File: src/rtl/sys_bus_ctrl_pkg.sv
// Shared definitions for the system bus controller and its trace path.
package sys_bus_ctrl_pkg;

  typedef enum logic [1:0] {
    TR_IDLE    = 2'd0,
    TR_ARMED   = 2'd1,
    TR_CAPTURE = 2'd2,
    TR_DONE    = 2'd3
  } trace_state_e;

endpackage

File: src/rtl/sys_bus_ctrl_trace_buf.sv
// Trace storage: simple dual-port RAM, synchronous write, registered read.
// No reset on the array or read register so it maps onto block/distributed RAM.
module trace_buf #(
  parameter int DATA_W = 16,
  parameter int DEPTH  = 16
) (
  input  logic                     clk,
  input  logic                     we,
  input  logic [$clog2(DEPTH)-1:0] waddr,
  input  logic [DATA_W-1:0]        wdata,
  input  logic                     re,
  input  logic [$clog2(DEPTH)-1:0] raddr,
  output logic [DATA_W-1:0]        rdata
);

  logic [DATA_W-1:0] mem [DEPTH];

  // Write port
  always_ff @(posedge clk) begin
    if (we) mem[waddr] <= wdata;
  end

  // Registered read port
  always_ff @(posedge clk) begin
    if (re) rdata <= mem[raddr];
  end

endmodule

File: src/rtl/sys_bus_ctrl.sv
// System bus controller: priority bus mux, contention detection/latching,
// and a triggered trace buffer captured on CPU ticks.
module sys_bus_ctrl #(
  parameter int DATA_W      = 16,
  parameter int N_SRC       = 4,
  parameter int TRACE_DEPTH = 16
) (
  input  logic                           clk,
  input  logic                           rst_n,
  input  logic                           step,
  input  logic [N_SRC-1:0]               src_en,
  input  logic [N_SRC*DATA_W-1:0]        src_data,
  output logic [DATA_W-1:0]              bus,
  output logic [DATA_W-1:0]              bus_q,
  output logic                           contention,
  output logic                           err_sticky,
  output logic [N_SRC-1:0]               err_mask,
  input  logic                           err_clr,
  input  logic                           trace_arm,
  input  logic [DATA_W-1:0]              trig_val,
  input  logic [DATA_W-1:0]              trig_mask,
  output logic [1:0]                     trace_state,
  output logic [$clog2(TRACE_DEPTH):0]   trace_count,
  input  logic                           rd_en,
  output logic [DATA_W-1:0]              rd_data,
  output logic                           rd_valid
);

  import sys_bus_ctrl_pkg::*;

  localparam int PTR_W = $clog2(TRACE_DEPTH);
  localparam int CNT_W = PTR_W + 1;

  trace_state_e       state, state_n;
  logic [CNT_W-1:0]   count, count_n;
  logic [PTR_W-1:0]   wr_ptr, wr_ptr_n;
  logic [PTR_W-1:0]   rd_ptr, rd_ptr_n;
  logic               wr_en;
  logic               rd_fire;
  logic               trig_hit;
  logic [DATA_W-1:0]  ram_q;

  // Priority mux: scan from highest index down so the lowest enabled index wins
  always_comb begin
    bus = '0;
    for (int unsigned i = N_SRC; i > 0; i--) begin
      if (src_en[i-1]) bus = src_data[(i-1)*DATA_W +: DATA_W];
    end
  end

  // More than one enable high: clearing the lowest set bit leaves something
  assign contention = |(src_en & (src_en - N_SRC'(1)));

  assign trig_hit = ~|((bus ^ trig_val) & trig_mask);

  // Bus sample register and contention latches; a contended step beats err_clr
  always_ff @(posedge clk or negedge rst_n) begin
    if (!rst_n) begin
      bus_q      <= '0;
      err_sticky <= 1'b0;
      err_mask   <= '0;
    end else begin
      if (step) bus_q <= bus;
      if (step && contention) begin
        err_sticky <= 1'b1;
        err_mask   <= err_clr ? src_en : (err_mask | src_en);
      end else if (err_clr) begin
        err_sticky <= 1'b0;
        err_mask   <= '0;
      end
    end
  end

  // Trace FSM next-state, pointer and count logic
  always_comb begin
    state_n  = state;
    count_n  = count;
    wr_ptr_n = wr_ptr;
    rd_ptr_n = rd_ptr;
    wr_en    = 1'b0;
    rd_fire  = 1'b0;
    unique case (state)
      TR_IDLE: begin
        if (trace_arm) begin
          state_n  = TR_ARMED;
          count_n  = '0;
          wr_ptr_n = '0;
          rd_ptr_n = '0;
        end
      end
      TR_ARMED: begin
        if (step && trig_hit) begin
          wr_en    = 1'b1;
          wr_ptr_n = wr_ptr + PTR_W'(1);
          count_n  = CNT_W'(1);
          state_n  = TR_CAPTURE;
        end
      end
      TR_CAPTURE: begin
        if (step) begin
          wr_en    = 1'b1;
          wr_ptr_n = wr_ptr + PTR_W'(1);
          count_n  = count + CNT_W'(1);
          if (count == CNT_W'(TRACE_DEPTH - 1)) state_n = TR_DONE;
        end
      end
      TR_DONE: begin
        if (trace_arm) begin
          state_n  = TR_ARMED;
          count_n  = '0;
          wr_ptr_n = '0;
          rd_ptr_n = '0;
        end else if (rd_en && count != '0) begin
          rd_fire  = 1'b1;
          rd_ptr_n = rd_ptr + PTR_W'(1);
          count_n  = count - CNT_W'(1);
          if (count == CNT_W'(1)) state_n = TR_IDLE;
        end
      end
      default: ;
    endcase
  end

  // Trace FSM state, pointers, count and read-valid strobe
  always_ff @(posedge clk or negedge rst_n) begin
    if (!rst_n) begin
      state    <= TR_IDLE;
      count    <= '0;
      wr_ptr   <= '0;
      rd_ptr   <= '0;
      rd_valid <= 1'b0;
    end else begin
      state    <= state_n;
      count    <= count_n;
      wr_ptr   <= wr_ptr_n;
      rd_ptr   <= rd_ptr_n;
      rd_valid <= rd_fire;
    end
  end

  trace_buf #(
    .DATA_W (DATA_W),
    .DEPTH  (TRACE_DEPTH)
  ) u_trace_buf (
    .clk   (clk),
    .we    (wr_en),
    .waddr (wr_ptr),
    .wdata (bus),
    .re    (rd_fire),
    .raddr (rd_ptr),
    .rdata (ram_q)
  );

  // RAM read register has no reset; gate so rd_data reads zero outside a pop
  assign rd_data     = rd_valid ? ram_q : '0;
  assign trace_state = state;
  assign trace_count = count;

endmodule
File: config.mk
export PLATFORM = asap7
export DESIGN_NAME = sys_bus_ctrl
export DESIGN_NICKNAME = d
export VERILOG_FILES = /design/src/rtl/sys_bus_ctrl_pkg.sv /design/src/rtl/sys_bus_ctrl_trace_buf.sv /design/src/rtl/sys_bus_ctrl.sv
export SDC_FILE = /design/constraint.sdc
export NUM_CORES = 1
export LEC_CHECK = 0
export BUFFER_PORTS_ARGS = -buffer_cell BUFx2_ASAP7_75t_R
export CORE_UTILIZATION = 60
export CORNER = TC
export DETAILED_ROUTE_END_ITERATION = 8
export PLACE_DENSITY = 0.82
export SYNTH_ARGS = -nofsm -noshare
export SYNTH_HDL_FRONTEND = slang
export SYNTH_SLANG_ARGS = --single-unit
File: constraint.sdc
# times in ps, capacitances in fF
create_clock -name clk -period 540 [get_ports clk]
set_input_delay 54 -clock clk [delete_from_list [all_inputs] [get_ports clk]]
set_output_delay 54 -clock clk [all_outputs]
set_load 1 [all_outputs]
# Word-level counts from Yosys, hierarchy flattened
# Memory sizes are Yosys's and may differ from the RTL's. A register that Yosys moved wholly into a read port is not among the register bits.
# Cells that the tools add are included.
# word_totals
reg_bits	37
latch_bits	0
ramBits	256
mem_bits_ro	0
input_bits	106
output_inout_bits	62
wordCells	84
memories	1
# classes
n_addsub	5
multipliers	0
div_mod_pow	0
n_lt_le_gt_ge	0
eq_ne	12
shift	0
muxes	39
bitwise_logic	4
n_reduce_logical	15
# memory_table
name	words	width	read_ports	rd_clocked_by_memory_dff	write_ports	line_no	source
u_trace_buf.mem	16	16	1	1	1	sys_bus_ctrl_trace_buf.sv:16	logic [DATA_W-1:0] mem [DEPTH];
# ops
operator	n
$mux W16	5
$mux W4	8
$mux W5	5
$pmux W5 S4	1
$and A16 B16 Y16	1
$reduce_or A16 Y1	1
$xor A16 B16 Y16	1
$mux W2	7
$pmux W4 S3	1
$mux W1	9
$add A4 B1 Y4 const B	2
$ne A2 B2 Y1 const B	4
$pmux W2 S4	1
$pmux W4 S2	1
$ne A3 B3 Y1 const B	2
$reduce_and A3 Y1	2
$reduce_and A6 Y1	1
$add A5 B1 Y5 const B	1
$eq A5 B1 Y1 const B	1
$eq A5 B4 Y1 const B	1
$reduce_bool A5 Y1	1
$sub A5 B1 Y5 const B	1
$and A4 B4 Y4	1
$eq A2 B2 Y1 const B	2
12 further kinds	15

# Logic depth before layout (Yosys ltp)
# Gate-level depths: netlist of run 1.
# depth
word_depth	13
ltp_mapped	16
mapped_depth_nobuf	12

# Hierarchy
# From an unflattened synthesis of run 1, not the netlist that was laid out.
# hier_totals
hier_cells	1748
area_unflattened_um2	225.071
# by_module_without_submodules
module	instances	cells_each	area_per_inst_um2	seq_area_each_um2
trace_buf	1	1363	177.001	79.315
sys_bus_ctrl	1	385	48.070	14.026

# Worst setup path before layout of run 1
# No wires, ideal clock.
# synth_timing
path_kind	input to register
start	input src_en[0]
end	memory u_trace_buf.mem[14][0]
setup_time_ps	18.7
arrival_time_ps	429.3
required_time_ps	521.3
slack_ps	92.0
cell_stages	15
path_buffers	5
cell_sequence	BUFx6f -> INVx4 -> NAND2x1 -> BUFx3 -> OA222x2 -> BUFx2 -> XOR2x2 -> AOI22x1 -> AND4x1 -> AO21x2 -> AND4x2 -> BUFx6f -> BUFx6f -> AND3x1 -> AO21x2
# synth_via
elab_chain_cells	10
# synth_lines
element	line_no	source
start: declaration	sys_bus_ctrl.sv:11	input logic [N_SRC-1:0] src_en,
$mux W16 *	sys_bus_ctrl.sv:47	if (src_en[i-1]) bus = src_data[(i-1)*DATA_W +: DATA_W];
$xor A16 B16 Y16	sys_bus_ctrl.sv:54	assign trig_hit = ~|((bus ^ trig_val) & trig_mask);
$and A16 B16 Y16	sys_bus_ctrl.sv:54	
$reduce_or A16 Y1	sys_bus_ctrl.sv:54	
$logic_not A1 Y1	sys_bus_ctrl.sv:54	
$logic_and A1 B1 Y1	sys_bus_ctrl.sv:92	if (step && trig_hit) begin
$mux W1	sys_bus_ctrl.sv:92	
$pmux W1 S2	sys_bus_ctrl.sv:82	unique case (state)
$mux W1	sys_bus_ctrl_trace_buf.sv:20	if (we) mem[waddr] <= wdata;
$mux W1 (not written as such)	sys_bus_ctrl_trace_buf.sv:20	
end: declaration	sys_bus_ctrl_trace_buf.sv:16	
# Mark *: on every way between the ends. The rest lies on a longest branch, timed or not.

# Worst setup path in the final report of run 1
# layout_timing
start	input src_en[2]
end	memory u_trace_buf.mem[14][14]
# layout_via
elab_chain_cells	12
# layout_lines
element	line_no
$mux W16 * (3 in series)	sys_bus_ctrl.sv:47
$xor A16 B16 Y16	sys_bus_ctrl.sv:54
$and A16 B16 Y16	sys_bus_ctrl.sv:54
$reduce_or A16 Y1	sys_bus_ctrl.sv:54
$logic_not A1 Y1	sys_bus_ctrl.sv:54
$logic_and A1 B1 Y1	sys_bus_ctrl.sv:92
$mux W1	sys_bus_ctrl.sv:92
$pmux W1 S2	sys_bus_ctrl.sv:82
$mux W1	sys_bus_ctrl_trace_buf.sv:20
$mux W1 (not written as such)	sys_bus_ctrl_trace_buf.sv:20
# Marked as above.

==> results of run 1 <==
## state kept, by name, summed over array words and instances (netlist names)
| signal | count |
|---|---|
| u_trace_buf.rdata | 16 |
| rd_ptr | 4 |
| rd_valid | 1 |
| err_sticky | 1 |
| trace_state | 2 |
| err_mask | 4 |
| wr_ptr | 4 |
| trace_count | 5 |
| bus_q | 16 |
| u_trace_buf.mem | 256 |
## layer usage
layer	vias up	routed length (um)
M5	0	103
M2	9131	1780
M6	0	0
M4	95	782
M7	-	0
M1	6387	-
M3	1293	2490
## path summary, 6_finish.rpt
| check | cells after the start | from | endpoint |
|---|---|---|---|
| max | 12 | src_en[2] | u_trace_buf.mem[14][14]$_DFFE_PP_ |
| min in group asynchronous | 3 | rst_n | trace_count[1]$_DFFE_PN0P_ |
| max in group asynchronous | 3 | rst_n | err_mask[1]$_DFFE_PN0P_ |
| min | 3 | trace_arm | rd_ptr[1]$_DFFE_PN0P_ |
| min reg2reg | 1 | u_trace_buf.mem[4][4]$_DFFE_PP_ | u_trace_buf.mem[4][4]$_DFFE_PP_ |
| max reg2reg | 6 | trace_state[1]$_DFFE_PN0P_ | u_trace_buf.mem[14][14]$_DFFE_PP_ |
## through the flow
stage / instances / setup slack [ps]
after floorplan: 1862 / 92.0
after global placement: 2051 / 7.30
after detailed placement: 2051 / -1.33
after CTS: 2125 / 98.2
after global routing: 2127 / 80.0
final: 2127 / 88.1
## kinds of logic (layout without fill, tap and decap cells)
logic type / Yosys count / after routing
adder cells (fa/ha/maj): 1 / 1
AND/OR/NAND/NOR: 559 / 559
other: 1 / 37
flip-flops: 309 / 309
AO/OA/AOI/OAI: 597 / 597
XOR/XNOR: 20 / 20
buffers and inverters: 339 / 460
## synthesized netlist by cell type, types with 2 or more instances
cell | n | area share
OA22x2 | 4 | 0.0025
AND4x1 | 7 | 0.0031
OR5x1 | 3 | 0.0015
OR2x2 | 6 | 0.0023
OA211x2 | 109 | 0.055
BUFx6f | 19 | 0.012
AO32x1 | 9 | 0.0045
BUFx2 | 118 | 0.037
OR4x1 | 9 | 0.0040
AND3x1 | 135 | 0.051
AND2x2 | 93 | 0.035
AO21x2 | 65 | 0.029
AOI21x1 | 64 | 0.032
XNOR2x2 | 6 | 0.0041
INVx1 | 168 | 0.032
AO21x1 | 124 | 0.047
AND4x2 | 2 | 0.0010
AOI22x1 | 8 | 0.0050
BUFx3 | 29 | 0.011
NOR2x1 | 54 | 0.020
DFFHQNx1 | 272 | 0.34
OAI21x1 | 50 | 0.025
AO221x1 | 7 | 0.0044
INVx3 | 2 | 0.00063
DFFASRHQNx1 | 37 | 0.060
OA222x2 | 8 | 0.0060
XOR2x2 | 13 | 0.0090
OR3x1 | 42 | 0.016
OA21x2 | 146 | 0.064
NAND2x1 | 207 | 0.078
## power groups by stage
stage          combinational (mW)  sequential [mW]  clock (mW)
2_1_floorplan               0.783            0.891           0
3_3_place_gp                0.861            0.916           0
3_5_place_dp                0.869            0.917           0
4_1_cts                     0.872            0.896       0.598
5_1_grt                     0.913            0.901       0.622
6_report                    0.879            0.896       0.600
## worst register-to-register path, stage delays in order (launching register included)
cell and delay (ps):
DFFASRHQNx1 92, INVx1 58, AND2x2 50, AO21x2 36
AND4x2 46, NAND2x1 100, AO21x2 47
## area by class of cell
class / count / share of cell area
Clock buffer: 65 / 0.0397
Clock inverter: 3 / 0.00186
Inverter: 172 / 0.0306
Multi-Input combinational cell: 1177 / 0.465
Sequential cell: 309 / 0.372
Tap cell: 144 / 0.0167
Tie cell: 37 / 0.00644
Timing Repair Buffer: 220 / 0.0679
## what timing repair did
action	in CTS	in global routing
endpoints found under the hold margin	42	7
hold buffers	6	2
endpoints found under the setup margin	0	0
==> metrics.cfg, run 1 <==
[placed_design]
place.port_buffers = 167
place_area_sq_um = 240
dp_hpwl_mm = 3.40
place.gp.congestion = 0.591

[pwr]
power_frac_comb = 0.370
power_density_nw_per_um2 = 9460
clockPowerShare = 0.253
swShare = 0.329
finalPower_mw = 2.37
switching_power_mw = 0.781
irDropWorstVdd_mv = 4.63
seq_power_share = 0.377
power.leakage_nw = 238
p_int_mw = 1.59

[timing]
slew_viol_final = 0
min_period_over_period = 0.837
fin_worst_skew_ps = 9.07
relSlewSlack = 0.291
hold_viol = 0
fmax_ghz = 2.21
tns_ps = 0
layout_min_cycle_time_ps = 452
tightest_slew_ps = 227
grt_setup_unrepaired = no
setup_violations = 0
whs_ps = 7.86

[grt]
busiest_layer = M2
gr-total-overflow = 0
grt_pass1_wl_mm = 7.97
use_m4 = 0.0471
grt_use_total = 0.132
grt_max_degree = 100
gr-usage-m3 = 0.265
grt_pass1_vias = 15300
use_m2 = 0.309

[floorplan]
io_pins = 168
die-area_sq_um = 469
rows = 72
dieHeight_um = 21.7
initial_utilization = 0.609
die_w_um = 21.7
core_area_sq_um = 381

[clocking]
cts_tree = built
clock_latency_ps = 102
cts_resized = 0
cts_setup_buffers = 0
clk_pin_slew_worst_paths_ps = 14
numCtsBuffers = 38
root_buffer = BUFx4
cts_buffer_depth = 3
htreeDepth = 2
cts.sinks = 309

[drt]
antenna_left = 0
drt_iter0_markers = 427
wirelength_mm = 5.15
wire_per_inst_um = 2.42
viasPerCell = 7.95
vias = 16900
first_pass_iters = 4
drc = 0

[yosys]
synth-seq-cells = 309
syn_area_per_cell_sq_um = 0.127
netlist_instances = 1826
synth-async-reset-ratio = 0.120
syn-cell-area_sq_um = 232
synthXorXnorAreaFrac = 0.0139
synthAdderAreaFrac = 0.000566
ys_types = 40
yosysWarningCount = 1
synth_compound_area_frac = 0.277
ys.flop_type = DFFHQNx1
synth_simple_gate_area_share = 0.213
synth_seq_area_share = 0.403
synth_comb_area_leader = compound AO/OA/AOI/OAI gates

[critical_path]
worstSetupPathType = in2reg
r2r_setup_slack_ps = 95
cp_max_fo = 24
crit_buf_inv = 3
cp.required_ps = 630
crit_path_max_incr_delay_ps = 72
crit_family = simple AND/OR/NAND/NOR gates
endpoint_kind = register
cp_cell_sequence = BUFx2, INVx1, AO21x1, OAI21x1, INVx3, XOR2x2, AOI22x1, AND4x1, AO21x2, AND4x2, NAND2x1, AO21x2
cpMostUsedCell = AO21x2
cp-start-kind = input port
worstPathArrival_ps = 542
crit_path_top_delay_cell = AND4x2

[final_layout]
area_growth_pct = 8.31
seqCellArea_sq_um = 93.3
n_antenna_cell = 0
layout_commonest_cell = DFFHQNx1
finalInstanceArea_sq_um = 251
final_cell_mix = 272 x DFFHQNx1, 207 x NAND2x1, 188 x BUFx2
multi_input_area_sq_um = 117
nets = 2061
drive_above_1_share = 0.377
fin_util = 0.659
fill_cells = 1974

[min_path]
hold_path_class = in2reg

[run_status]
status = completed

[flow_run]
cap_violations = 0

(Power assumes the default switching activity.)
==> run 2, diff against run 1 <==
clock period = 461 ps   (was 540 ps; I/O delays follow)
==> run 2 against run 1 <==
Clock power up 2%; clock skew is 2.0 ps lower; die area is the same; total power increased by 14%; largest cell class unchanged; highest routed layer unchanged.
==> metrics.cfg, run 2 (synthesized netlist as in run 1, its figures left out) <==
[critical_path]
r2r-start = trace_state[1]$_DFFE_PN0P_
worstSetupPathType = in2reg
r2r_setup_slack_ps = 78  ; -17 ps
endpoint_kind = register
cp-start-kind = input port
worstPathArrival_ps = 482  ; -60 ps
r2r.worst_path.cells = 8  ; +2
cp.required_ps = 546  ; -84 ps
cp_max_fo = 18  ; -25%
r2r_end = u_trace_buf.mem[0][3]$_DFFE_PP_

[timing]
slew_viol_final = 0  ; unchanged
tightest_slew_ps = 203  ; -23.3 ps
relSlewSlack = 0.364  ; +0.0728
min_period_over_period = 0.862
tns_ps = 0  ; unchanged
grt_setup_unrepaired = no
hold_viol = 0  ; unchanged
setup_violations = 0  ; unchanged
whs_ps = 5.21  ; -2.65 ps
layout_min_cycle_time_ps = 397
fmax_ghz = 2.52
fin_worst_skew_ps = 7.08  ; -1.99 ps

[final_layout]
multi_input_area_sq_um = 117  ; unchanged
largest_reg_flops = 256  ; unchanged
top_regs = u_trace_buf.mem x256, bus_q x16, u_trace_buf.rdata x16
final_cell_mix = 272 x DFFHQNx1, 207 x NAND2x1, 196 x BUFx2
fill_cells = 1943  ; -1.6%
finalInstanceArea_sq_um = 254  ; +1.1%
area_growth_pct = 9.46
nets = 2098  ; +1.8%
seqCellArea_sq_um = 93.3  ; unchanged
drive_above_1_share = 0.387  ; +0.0102
largest-register = u_trace_buf.mem
layout_commonest_cell = DFFHQNx1
n_antenna_cell = 0  ; unchanged

[grt]
grt_pass1_wl_mm = 7.97  ; about the same
gr-total-overflow = 0  ; unchanged
grt_pass1_vias = 15400  ; +0.54%
grt_max_degree = 100  ; unchanged
grt_use_total = 0.132  ; about the same

[clocking]
cts_tree = built
clk_pin_slew_worst_paths_ps = 16  ; about the same
root_buffer = BUFx4
cts_buffer_depth = 3  ; unchanged
cts_resized = 0  ; unchanged
hold_buffers = 11  ; +5
numCtsBuffers = 38  ; unchanged
clock_latency_ps = 98  ; -5 ps
cts.sinks = 309  ; unchanged
htreeDepth = 2  ; unchanged
cts_setup_buffers = 0  ; unchanged

[floorplan]
die_w_um = 21.7  ; unchanged
initial_utilization = 0.609  ; unchanged
core_area_sq_um = 381  ; unchanged
die-area_sq_um = 469  ; unchanged
rows = 72  ; unchanged
dieHeight_um = 21.7  ; unchanged
io_pins = 168  ; unchanged

[pwr]
finalPower_mw = 2.70  ; +14%
power.leakage_nw = 245  ; +3.0%
irDropWorstVdd_mv = 4.43  ; -4.4%
power_density_nw_per_um2 = 10600  ; +12%

[placed_design]
dp_hpwl_mm = 3.51  ; +3.2%
place.gp.congestion = 0.600  ; +1.6%
place.port_buffers = 167  ; unchanged
place_area_sq_um = 244  ; +1.7%

[drt]
first_pass_iters = 4  ; unchanged
wirelength_mm = 5.15  ; -0.14%
antenna_left = 0  ; unchanged
drt_iter0_markers = 400  ; -6.3%
wire_per_inst_um = 2.38  ; -1.7%
viasPerCell = 7.81  ; -1.8%
vias = 16900  ; -0.27%
drc = 0  ; unchanged

[min_path]
holdPathEnd = bus_q[14]$_DFFE_PN0P_
hold_path_class = in2reg
worstHoldStart = step
worstHoldPathCells = 2  ; -1

[run_status]
status = completed

[flow_run]
cap_violations = 0  ; unchanged

run 2: layout make-up:
cell class              count  area share
multi-input cells        1177       0.460
flip-flops and latches    309       0.368
repair buffers            257      0.0843
clock buffers              62      0.0330
inverters                 172      0.0303
well taps                 144      0.0165
tie cells                  37     0.00638
clock inverters             2     0.00155
run 2: worst max-delay path by stage:
stage	slack (ps)	endpoint	from
2_1_floorplan	21	u_trace_buf.mem[14][0]$_DFFE_PP_	src_en[0]
3_3_place_gp	-2	u_trace_buf.mem[0][3]$_DFFE_PP_	src_en[1]
3_5_place_dp	-6	u_trace_buf.mem[8][3]$_DFFE_PP_	src_en[1]
4_1_cts	73	u_trace_buf.mem[8][3]$_DFFE_PP_	src_en[1]
5_1_grt	62	u_trace_buf.mem[8][7]$_DFFE_PP_	src_en[1]
6_report	64	u_trace_buf.mem[0][3]$_DFFE_PP_	src_en[3]
run 2: power breakdown:
group | switching [mW] | internal [mW] | leakage (nW)
clock network | 0.279 | 0.329 | 10.9
logic | 0.539 | 0.503 | 169
registers | 0.0846 | 0.962 | 64.9
run 2: worst max-delay path, stage by stage:
cell and delay (ps):
BUFx2 15, BUFx2 37, NAND2x1 25, OA211x2 29, AO221x1 24, XNOR2x2 38, AOI22x1 15, AND4x1 42
AO21x2 29, AND4x2 74, BUFx3 50, AND3x1 33, AOI21x1 11
run 2: through the flow:
stage / instances / worst slack [ps] / utilization
floorplan: 1862 / 20.9 / -
global placement: 2084 / -2.18 / 0.641
detailed placement: 2084 / -5.80 / 0.641
CTS: 2159 / 72.7 / 0.666
global route: 2160 / 61.9 / 0.666
finish: 2160 / 63.7 / 0.666
run 2: metal layers:
| layer | up-vias | GRT usage | routed length, um |
|---|---|---|---|
| M4 | 107 | 0.0527 | 805 |
| M1 | 6457 | - | - |
| M3 | 1227 | 0.267 | 2480 |
| M2 | 9070 | 0.305 | 1770 |
| M6 | 0 | 0 | 0 |
| M5 | 0 | 0.0199 | 97 |
| M7 | - | 0 | 0 |
==> run 3, diff against run 2 <==
CAP_MARGIN = 20   (was not set)
CORE_UTILIZATION = 25   (was 60)
PLACE_DENSITY = not set   (was 0.82)
SETUP_SLACK_MARGIN = 15.0   (was not set)
==> run 3 against run 2 <==
Count of clock-buffer cells in the layout is 33 lower; largest cell class unchanged; maximum frequency is 3.8% lower; sequential share of layout area is 0.50 points lower; largest power group unchanged; die area is 120% higher; final area is 1.4% higher; worst hold slack better by 0.79 ps; clock power is 2% higher; utilization is 39 points lower.
==> metrics.cfg, run 3 (synthesized netlist as in run 1, its figures left out) <==
[timing]
fmax_ghz = 2.42  ; -3.8%
layout_min_cycle_time_ps = 413  ; +15.7 ps
grt_setup_unrepaired = no
slew_viol_final = 0  ; unchanged
tns_ps = 0  ; unchanged
relSlewSlack = 0.184  ; -0.180
hold_viol = 0  ; unchanged
tightest_slew_ps = 261  ; +57.6 ps
fin_worst_skew_ps = 8.73  ; +1.65 ps
setup_violations = 0  ; unchanged
min_period_over_period = 0.896  ; +0.0341

[final_layout]
top_regs = u_trace_buf.mem x256, bus_q x16, u_trace_buf.rdata x16
final_cell_mix = 272 x DFFHQNx1, 207 x NAND2x1, 174 x BUFx2
nets = 2079  ; -0.91%
fin_util = 0.280  ; -0.386
area_growth_pct = 11.0
layout_commonest_cell = DFFHQNx1
fill_cells = 4086  ; +110%
seqCellArea_sq_um = 93.3  ; unchanged
multi_input_area_sq_um = 117  ; unchanged
largest_reg_flops = 256  ; unchanged
largest-register = u_trace_buf.mem
drive_above_1_share = 0.378  ; -0.00957
n_antenna_cell = 0  ; unchanged

[drt]
drc = 0  ; unchanged
viasPerCell = 7.52  ; -3.6%
wirelength_mm = 5.90  ; +15%
antenna_left = 0  ; unchanged
vias = 17000  ; +1.1%
first_pass_iters = 4  ; unchanged
wire_per_inst_um = 2.60  ; +9.3%
drt_iter0_markers = 372  ; -7.0%

[grt]
grt_pass1_vias = 15100  ; -1.5%
grt_pass1_wl_mm = 8.78  ; +10%
grt_use_total = 0.0660  ; -0.0662
gr-total-overflow = 0  ; unchanged
grt_max_degree = 100  ; unchanged

[critical_path]
worstSetupPathType = reg2reg
worstPathArrival_ps = 493  ; +11 ps
endpoint_kind = register
r2r.worst_path.cells = 6  ; -2
cp_max_fo = 99  ; +81
cp.required_ps = 541  ; -5 ps
cp-start-kind = register

[pwr]
irDropWorstVdd_mv = 3.87  ; -13%
finalPower_mw = 2.72  ; +0.81%
power.leakage_nw = 248  ; +1.4%
power_density_nw_per_um2 = 10600  ; -0.55%

[floorplan]
core_area_sq_um = 919  ; +140%
initial_utilization = 0.252  ; -0.356
dieHeight_um = 32.5  ; +50%
rows = 112  ; +56%
die-area_sq_um = 1050  ; +120%
die_w_um = 32.5  ; +50%
io_pins = 168  ; unchanged

[clocking]
cts_tree = built
cts_buffer_depth = 3  ; unchanged
clock_latency_ps = 90  ; -8 ps
htreeDepth = 1  ; -1
clk_pin_slew_worst_paths_ps = 16  ; about the same
cts.sinks = 309  ; unchanged
root_buffer = BUFx8
numCtsBuffers = 19  ; -50%
cts_setup_buffers = 0  ; unchanged
cts_resized = 0  ; unchanged

[flow_run]
cap_violations = 0  ; unchanged

[min_path]
worstHoldPathCells = 3  ; +1
hold_path_class = in2reg

[run_status]
status = completed

[placed_design]
place.gp.congestion = 0.562  ; -6.4%
place.port_buffers = 167  ; unchanged
dp_hpwl_mm = 4.17  ; +19%

==> run 3: cell types whose count changed in the layout (fill, tap and decap cells not counted), moves of 2 or more <==
| cell | previous run | this run |
|---|---|---|
| BUFx10 | 1 | 7 |
| BUFx16f | 0 | 16 |
| BUFx2 | 196 | 174 |
| BUFx3 | 53 | 50 |
| BUFx4 | 7 | 1 |
| BUFx4f | 4 | 2 |
| BUFx6f | 24 | 33 |
| BUFx8 | 34 | 3 |
==> run 3: routing by layer <==
layer  wire length [um]  share of wire  GRT usage
M2                 2450           0.41      0.165
M4                  646           0.11     0.0213
M6                    0              0          0
M5                  110          0.019    0.00892
M3                 2700           0.46      0.126
M7                    0              0          0
==> run 3: power breakdown <==
| group | switching [mW] | internal [mW] | total (mW) | leakage [nW] |
|---|---|---|---|---|
| Clock | 0.286 | 0.332 | 0.619 | 11.6 |
| Sequential | 0.0881 | 0.961 | 1.05 | 64.9 |
| Combinational | 0.545 | 0.507 | 1.05 | 172 |
==> run 3: cell type report <==
| cell class | count | area share |
|---|---|---|
| clock buffers | 29 | 0.0283 |
| clock inverters | 4 | 0.00130 |
| inverters | 172 | 0.0299 |
| multi-input cells | 1177 | 0.454 |
| flip-flops and latches | 309 | 0.363 |
| well taps | 281 | 0.0318 |
| tie cells | 37 | 0.00629 |
| repair buffers | 257 | 0.0855 |
==> run 3: critical path: stages, from the launching register on <==
cell and delay (ps):
DFFASRHQNx1 65, BUFx10 40, OA211x2 98, OR3x1 36
OA211x2 41, OR3x1 32, OA21x2 19
==> run 3: per-stage QoR <==
step	worst slack, ps	instance area [sq um]	hold slack [ps]	cells
6_report	48.0	257	6.01	2266
5_1_grt	54.7	257	3.06	2266
4_1_cts	71.1	257	0.448	2265
3_5_place_dp	-4.38	249	51.9	2227
3_3_place_gp	-3.94	249	51.3	2227
2_1_floorplan	20.9	233	24.9	1862
==> run 3: path summary, 6_finish.rpt <==
kind | startpoint | endpoint | slack (ps)
worst min-delay path | trace_arm | rd_ptr[1]$_DFFE_PN0P_ | 6
max in group asynchronous | rst_n | bus_q[13]$_DFFE_PN0P_ | 389
worst max register to register | rd_ptr[1]$_DFFE_PN0P_ | u_trace_buf.rdata[9]$_DFFE_PP_ | 48
worst min register to register | u_trace_buf.mem[14][13]$_DFFE_PP_ | u_trace_buf.mem[14][13]$_DFFE_PP_ | 51
worst max-delay path | rd_ptr[1]$_DFFE_PN0P_ | u_trace_buf.rdata[9]$_DFFE_PP_ | 48
min in group asynchronous | rst_n | bus_q[9]$_DFFE_PN0P_ | 14
==> run 3: repair_timing <==
item                                    4_1_cts  5_1_grt
endpoints found under the setup margin        0        0
hold buffers                                  5        1
endpoints found under the hold margin        43        2
